===== src/rtl/spi_fsm.sv =====
// rtl/spi_fsm.sv - SPI memory transaction controller: address byte, then read-shift or write-commit of one data byte.
// Moore FSM; outputs decode from the registered state only.
module spi_fsm #(
    parameter int WORD_BITS = 8
) (
    input  logic clk,
    input  logic reset,
    input  logic cs_n,
    input  logic sclk_posedge,
    input  logic sclk_negedge,
    input  logic rw_bit,
    output logic addr_we,
    output logic sr_we,
    output logic dm_we,
    output logic miso_buff
);

    localparam int CW = $clog2(WORD_BITS + 1);
    localparam logic [CW-1:0] LAST = CW'(WORD_BITS - 1);

    typedef enum logic [2:0] {
        IDLE,
        GET_ADDR,
        GOT_ADDR,
        READ_LOAD,
        READ_SHIFT,
        WRITE_RECV,
        WRITE_COMMIT,
        DONE
    } state_t;

    state_t         state;
    state_t         state_nx;
    logic [CW-1:0]  count;
    logic [CW-1:0]  count_nx;

    always_ff @(posedge clk or posedge reset) begin
        if (reset) begin
            state <= IDLE;
            count <= '0;
        end else begin
            state <= state_nx;
            count <= count_nx;
        end
    end

    // Chip-select release aborts from anywhere and outranks every edge pulse.
    always_comb begin
        state_nx = state;
        count_nx = count;
        if (state != IDLE && cs_n) begin
            state_nx = IDLE;
            count_nx = '0;
        end else begin
            case (state)
                IDLE: begin
                    if (!cs_n) begin
                        state_nx = GET_ADDR;
                        count_nx = '0;
                    end
                end
                GET_ADDR: begin
                    if (sclk_posedge) begin
                        if (count == LAST) begin
                            state_nx = GOT_ADDR;
                            count_nx = '0;
                        end else begin
                            count_nx = count + CW'(1);
                        end
                    end
                end
                GOT_ADDR:     state_nx = rw_bit ? READ_LOAD : WRITE_RECV;
                READ_LOAD:    state_nx = READ_SHIFT;
                READ_SHIFT: begin
                    if (sclk_negedge) begin
                        if (count == LAST) begin
                            state_nx = DONE;
                            count_nx = '0;
                        end else begin
                            count_nx = count + CW'(1);
                        end
                    end
                end
                WRITE_RECV: begin
                    if (sclk_posedge) begin
                        if (count == LAST) begin
                            state_nx = WRITE_COMMIT;
                            count_nx = '0;
                        end else begin
                            count_nx = count + CW'(1);
                        end
                    end
                end
                WRITE_COMMIT: state_nx = DONE;
                DONE:         state_nx = DONE;
                default: begin
                    state_nx = IDLE;
                    count_nx = '0;
                end
            endcase
        end
    end

    always_comb begin
        addr_we   = 1'b0;
        sr_we     = 1'b0;
        dm_we     = 1'b0;
        miso_buff = 1'b0;
        case (state)
            GOT_ADDR:     addr_we   = 1'b1;
            READ_LOAD:    sr_we     = 1'b1;
            READ_SHIFT:   miso_buff = 1'b1;
            WRITE_COMMIT: dm_we     = 1'b1;
            default: ;
        endcase
    end

endmodule


===== config.mk =====
export PLATFORM = ihp-sg13g2
export DESIGN_NAME = spi_fsm
export DESIGN_NICKNAME = d
export VERILOG_FILES = /design/src/rtl/spi_fsm.sv
export SDC_FILE = /design/constraint.sdc
export NUM_CORES = 1
export LEC_CHECK = 0
export ABC_AREA = 1
export BUFFER_PORTS_ARGS = -buffer_cell sg13g2_buf_4
export CAP_MARGIN = 25
export CORE_AREA = 18 18 81 84
export DETAILED_ROUTE_END_ITERATION = 8
export DIE_AREA = 0 0 99 102
export PLACE_DENSITY = 0.44
export SETUP_SLACK_MARGIN = 0.05
export SLEW_MARGIN = 20
export SYNTH_ARGS = -nofsm -noshare
export SYNTH_HDL_FRONTEND = slang
export SYNTH_SLANG_ARGS = --single-unit

===== constraint.sdc =====
create_clock -name clk -period 0.85 [get_ports clk]
set_input_delay 0.085 -clock clk [delete_from_list [all_inputs] [get_ports clk]]
set_output_delay 0.085 -clock clk [all_outputs]
set_load 0.03 [all_outputs]

# Yosys cells after proc, flatten, opt, wreduce, memory -nomap -nowiden
# Index checks and enable logic that the tools add are counted.
[word_totals]
inputBits = 6
ff_bits = 7
word_cells = 47
[classes]
n_mux = 20
reduce_logical = 8
addsub = 1
n_eq_ne = 16
[ops]
columns = ["operator", "count"]
rows = [
  ["$mux W3", 9],
  ["$ne A3 B3 Y1 const B", 7],
  ["$pmux W3 S7", 1],
  ["$mux W4", 5],
  ["$eq A3 B3 Y1 const B", 4],
  ["$pmux W4 S3", 1],
  ["$reduce_and A7 Y1", 1],
  ["$eq A3 B2 Y1 const B", 2],
  ["$add A4 B1 Y4 const B", 1],
  ["$eq A4 B3 Y1 const B", 1],
  ["$mux W1", 4],
  ["$reduce_and A4 Y1", 1],
  ["$reduce_bool A4 Y1", 1],
  ["$reduce_or A2 Y1", 2],
  ["$eq A3 B1 Y1 const B", 1],
  ["$logic_not A3 Y1", 1],
  ["$ne A3 B1 Y1 const B", 1],
  ["$reduce_bool A3 Y1", 1],
  ["$logic_and A1 B1 Y1", 1],
]

# Logic depth before layout (Yosys ltp)
# Gate-level depths: netlist (run 1).
[depth]
word_depth = 5
mapped_depth = 7
depth_no_buf = 7

# Worst setup path after synthesis (run 1)
# OpenSTA, ideal clock, no wires.
[synth_timing]
kind = "register to register"
start = "reg state[2]"
end = "reg count[2]"
path_slack_ps = -78
path_stages_with_launch = 8
synth_period_minus_slack_ps = 928
arrival_time_ps = 808
setup_ps = 120
t_required_ps = 730
n_path_buf = 0
path_cell_list = "dfrbpq_1 -> inv_4 -> nor3_2 -> a21oi_2 -> nand2_2 -> nand2_2 -> nand2_1 -> nand2_1"
[synth_between]
elab_chain_len = 4
word_cells_on_any_way = 14
cone_classes = "eq/ne (6); mux (2); reduce/logical (6)"
[synth_rtl]
columns = ["item", "line", "rtl"]
rows = [
  ["start: declaration", "32", "state_t state;"],
  ["start signal: assignment", "42", "state <= state_nx;"],
  ["$eq A3 B3 Y1 (tied with other cells)", "55", "case (state)"],
  ["$reduce_or A2 Y1 (no source line) or $logic_and A1 B1 Y1 (tied branches)", "--", ""],
  ["$ne A3 B1 Y1 (no source line) (tied with other cells)", "--", ""],
  ["$reduce_and A4 Y1 (no source line) or $mux W4 (tied branches)", "--", ""],
  ["end signal: assignment", "43", "count <= count_nx;"],
  ["end: declaration", "34", "logic [CW-1:0] count;"],
]
# Several ways; a longest one is shown, not always the timed one.
# A chain may end at the register's enable or synchronous reset.

# Final worst setup path (run 1)
[layout_timing]
start = "reg state[1]"
end = "out dm_we"
[layout_between]
elab_chain_len = 2
[layout_rtl]
columns = ["item", "line", "rtl"]
rows = [
  ["$eq A3 B3 Y1", "109", "case (state)"],
  ["$mux W1", "109", ""],
  ["end: declaration", "14", "output logic dm_we,"],
]
# No other way between the ends.

==> results_dict.tcl, run 1 <==
set metrics [dict create \
    status "finished clean" \
    cts-root-buf "buf_2" \
    htreeDepth 1 \
    die_height_um 102 \
    synth_top_area_share_pct 43.6 \
    vias 464 \
    path_cells "inv_2 -> buf_1 -> nor3_2 -> buf_8" \
    drtIter0Drc 31 \
    grt_pass1_wl_um 2870 \
    grt_max_degree 8 \
    grt_overflow 0 \
    max_freq_mhz 1200 \
    synth.distinct_cells 17 \
    cts_tree "built" \
    crit_path_top_delay_cell "dfrbpq_2" \
    synth_common_cells "nand2_1 (13), inv_1 (9), a21oi_1 (7), dfrbpq_1 (7), nand3_1 (5)" \
    finalCriticalPeriod_ns 0.834 \
    cp-end-kind "primary output" \
    gp_congestion 0.443 \
    metal4_wirelength_um 0 \
    drive_above_1_share_pct 35.9 \
    syn_area_per_cell_um2 13.3 \
    die_area_um2 10100 \
    cts_sinks 7 \
    grt_pass1_vias 465 \
    fin_area_um2 1230 \
    startpoint_type "flip-flop" \
    clk_pin_slew_ns 0.05 \
    num_rows 17 \
    post_drt_wl_per_cell_um 19.0 \
    num-nets-final 99 \
    clock_skew_ns 0.000168 \
    yosys_warnings 1 \
    peakVddDrop_mv 13.4 \
    drcViolationCount 0 \
    io_pins 10 \
    holdCritPathClass "in2reg" \
    synth_ff_type "dfrbpq_1" \
    tightest_slew_ns 0.194 \
    metal2_length_um 1090 \
    fillers 281 \
    slew_viol_final 0 \
    yosysTopAreaCell "dfrbpq_1" \
    ant_nets 0 \
    die_w_um 99 \
    place_area_um2 1040 \
    cp_slowest_stage_delay_ns 0.22 \
    multi_input_area_um2 421 \
    io_buffers 9 \
    path_delay_family "buffers and inverters" \
    cts_buffers 3 \
    cp_max_fo 5 \
    taps 0 \
    antenna_found_initial 0 \
    crit_buf_inv 3 \
    hpwl_um 1330 \
    r2r_slack_ns 0.02 \
    wl_um 1740 \
    initial_core_util_pct 19.6 \
    grt_setup_unrepaired "true" \
    area_growth_pct 56.2 \
    p_leak_nw 181 \
    design_power_total_mw 1.58 \
    syn_nets 65 \
    maxCapViolations 0 \
    synth_seq_cells 7 \
    metal3WireLength_um 655 \
    relSlewSlack_pct 92.2 \
    core_area_um2 4010 \
    track_usage_pct 2.70 \
    holdBufCountCts 0 \
    dr.pass1.iters 4 \
    finalHoldViolCount 0 \
    syn_area_um2 787 \
    synthCells 59 \
    arrival_ns 0.75 \
    power_per_cell_area_nw_per_um2 1280 \
    drv_fanout 0 \
    synthTopCellsByArea "dfrbpq_1 (44%), nand2_1 (12%), a21oi_1 (8.1%)" \
    via_per_inst 5.04 \
    clockBufferDepth 2 \
    yosysMostFrequentCell "nand2_1" \
    clk_latency_ns 0.15 \
    regArea_um2 348 \
    yosysSeqAreaShare_pct 43.6 \
    worstPathRequired_ns 0.76 \
    period_share_pct 98.2 \
    setup_viol 0 \
    diodes 0 \
    crit_type "reg2out" \
]
## worst paths after layout
path                            depth (start not counted)        to     start
worst max-delay path                                    4     dm_we  state[1]
max in group asynchronous                               2  count[1]     reset
worst min register to register                          2  count[3]  count[3]
worst max register to register                          7  count[2]  state[0]
worst min-delay path                                    2  state[2]      cs_n
min in group asynchronous                               2  state[2]     reset
## cells by family after synthesis
kind of cell | after synthesis | share of synthesized area, %
flops | 7 | 43.6
xor+xnor | 1 | 1.84
buf+inv | 10 | 7.60
simple gates | 29 | 31.8
compound gates | 12 | 15.2
## worst reg2reg max path: stages, from the launching register on
cell and delay (ns):
dfrbpq_2 0.20, buf_1 0.08, nor3_2 0.11, a21oi_2 0.10
nand2_2 0.07, nand2_2 0.08, nand2_1 0.05, nand2_1 0.05
## sequential cells by signal, indices dropped and copies added, names as in the netlist
name   count
state      3
count      4
## report_power, final
| group | total, mW | internal, mW | switching, mW |
|---|---|---|---|
| combinational | 0.791 | 0.386 | 0.405 |
| sequential | 0.638 | 0.586 | 0.0519 |
| clock | 0.149 | 0.0732 | 0.0754 |
| total | 1.58 | 1.05 | 0.532 |
## layout make-up
cell class	count	share of cell area (%)
clock buffer	3	2.21
clock inverter	1	0.442
multi-input combinational	42	34.2
inverter	10	6.05
sequential	7	28.3
timing repair buffer	29	28.8
## stage by stage
step / instances / hold slack, ns / util, % / setup WS, ns / setup TNS [ns]
6_report: 92 / 0.122 / 30.7 / 0.0157 / 0
5_1_grt: 92 / 0.120 / 30.7 / -0.0502 / -0.265
4_1_cts: 91 / 0.117 / 29.5 / 0.0215 / 0
3_5_place_dp: 84 / 0.265 / 25.9 / 0.00903 / 0
3_3_place_gp: 84 / 0.269 / 25.9 / 0.0190 / 0
2_1_floorplan: 59 / 0.164 / - / -0.0616 / -0.267
## metal layers
layer | vias to the layer above | part of all wire (%) | track usage (%)
Metal1 | 268 | - | -
Metal2 | 196 | 62 | 7.10
Metal3 | 0 | 38 | 4.01
Metal4 | 0 | 0 | 0
Metal5 | - | 0 | 0
## layout by cell type (no fill, tap or decap), types with 2 or more instances in the layout
cell type / n
nor2_1: 2
buf_4: 6
buf_1: 16
inv_1: 8
buf_8: 6
nand2_1: 12
buf_2: 4
dfrbpq_1: 4
nor3_2: 4
nand2_2: 3
nand3_1: 5
a21oi_2: 3
o21ai_1: 2
a21oi_1: 5
dfrbpq_2: 3
## what timing repair did
item | CTS | global route
cloned | 0 | 0
resized for setup | 16 | 6
setup buffers | 3 | 1
pin swaps | 3 | 3
endpoints found under the setup margin | 9 | 10
hold endpoints to repair | 0 | 0
Note: power is estimated with default switching activity, not from simulation.
==> run 2: changes to the inputs <==
==> constraint.sdc (replaced) <==
create_clock -name clk -period 0.8 [get_ports clk]
set_input_delay 0.08 -clock clk [delete_from_list [all_inputs] [get_ports clk]]
set_output_delay 0.08 -clock clk [all_outputs]
set_load 0.03 [all_outputs]
==> results_dict.tcl, run 2 (synthesis results as in run 1) <==
set metrics [dict create \
    status "complete, but fails checks" \
    violations "setup timing" \
    cts-root-buf "buf_2" \
    crit_start "state[1]" \
    crit_type "reg2reg" \
    core_area_um2 4010 \
    design_power_total_mw 1.54 \
    clock_skew_ns 0.000854 \
    p_leak_nw 180 \
    num-nets-final 99 \
    taps 0 \
    layout_setup_ws_ns -0.0404 \
    cp_max_fo 5 \
    die_area_um2 10100 \
    r2r-start "state[1]" \
    r2r_slack_ns -0.04 \
    largest_register "count" \
    initial_core_util_pct 19.6 \
    grt_overflow 0 \
    place_area_um2 1040 \
    place_inst 84 \
    largest_reg_flops 4 \
    htreeDepth 1 \
    cts_sinks 7 \
    die_w_um 99 \
    cts_tree "built" \
    gp_congestion 0.442 \
    track_usage_pct 2.72 \
    dp_slack_ns -0.0389 \
    mostFrequentLayoutCells "buf_1 (17), nand2_1 (11), inv_1 (10)" \
    arrival_ns 0.88 \
    ant_nets 0 \
    antenna_found_initial 0 \
    fin_util_pct 29.4 \
    worstPathRequired_ns 0.84 \
    grt_max_degree 8 \
    num_rows 17 \
    r2r_end "count[1]" \
    relSlewSlack_pct 92.0 \
    clockBufferDepth 2 \
    period_share_pct 105 \
    diodes 0 \
    io_buffers 9 \
    power_per_cell_area_nw_per_um2 1310 \
    via_per_inst 5.23 \
    instances_no_fill 92 \
    clk_latency_ns 0.15 \
    finalHoldViolCount 0 \
    cp-end-kind "flip-flop" \
    drtIter0Drc 32 \
    finalSetupTns_ns -0.176 \
    peakVddDrop_mv 9.61 \
    setup_viol 9 \
    wl_um 1720 \
    slew_viol_final 0 \
    hpwl_um 1350 \
    cts_buffers 3 \
    post_drt_wl_per_cell_um 18.7 \
    drcViolationCount 0 \
    area_growth_pct 49.5 \
    grt_setup_unrepaired "true" \
    final_common_cell "buf_1" \
    vias 481 \
    critical_path.endpoint "count[1]" \
    fin_area_um2 1180 \
    dr.pass1.iters 4 \
    tightest_slew_ns 0.200 \
    hold_slack_ns 0.0987 \
    grt_pass1_vias 497 \
    startpoint_type "flip-flop" \
    grt_pass1_wl_um 2930 \
    maxCapViolations 0 \
    holdBufCountCts 0 \
    drive_above_1_share_pct 34.8 \
    drv_fanout 0 \
    clk_pin_slew_ns 0.05 \
    top_regs "count x4, state x3" \
    worst_r2r_path_depth 7 \
    io_pins 10 \
    holdCritPathClass "in2reg" \
    die_height_um 102 \
    max_freq_mhz 1190 \
    finalCriticalPeriod_ns 0.840 \
]
-- run 2: final cells by class --
class | instances | area, µm²
multi-input cells | 42 | 426
clock inverters | 1 | 5.44
flip-flops and latches | 7 | 350
inverters | 10 | 59.9
repair buffers | 29 | 308
clock buffers | 3 | 27.2
fillers | 294 | 2830
-- run 2: what timing repair did --
item	in CTS	in global routing
pin swaps	4	2
setup buffers	3	1
endpoints found under the setup margin	10	10
resized for setup	15	1
-- run 2: how the worst min path moves through the flow --
stage	startpoint	to	slack, ns	cells after the start
after floorplan	cs_n	state[2]	0.16	1
after global placement	cs_n	state[2]	0.26	2
after detailed placement	cs_n	state[2]	0.26	2
after CTS	cs_n	state[2]	0.1	2
after global routing	cs_n	state[2]	0.09	2
final	cs_n	state[2]	0.1	2
-- run 2: per-layer routing --
| metal | wire (µm) | vias up | global-route usage, % |
|---|---|---|---|
| Metal5 | 0 | - | 0 |
| Metal4 | 30 | 0 | 0 |
| Metal3 | 702 | 6 | 4.09 |
| Metal2 | 983 | 211 | 7.10 |
| Metal1 | - | 264 | - |
-- run 2: where the power goes --
part           internal [mW]  switching [mW]
Clock                 0.0780          0.0885
Combinational          0.306           0.375
Sequential             0.625          0.0641
Total                   1.01           0.528
-- run 2: critical path, cell delays in order (launching register included) --
cell	delay (ns)
dfrbpq_2	0.22
buf_2	0.09
nor3_2	0.09
a21oi_2	0.09
nand2_2	0.06
buf_1	0.07
nand3_1	0.06
nand2_1	0.04
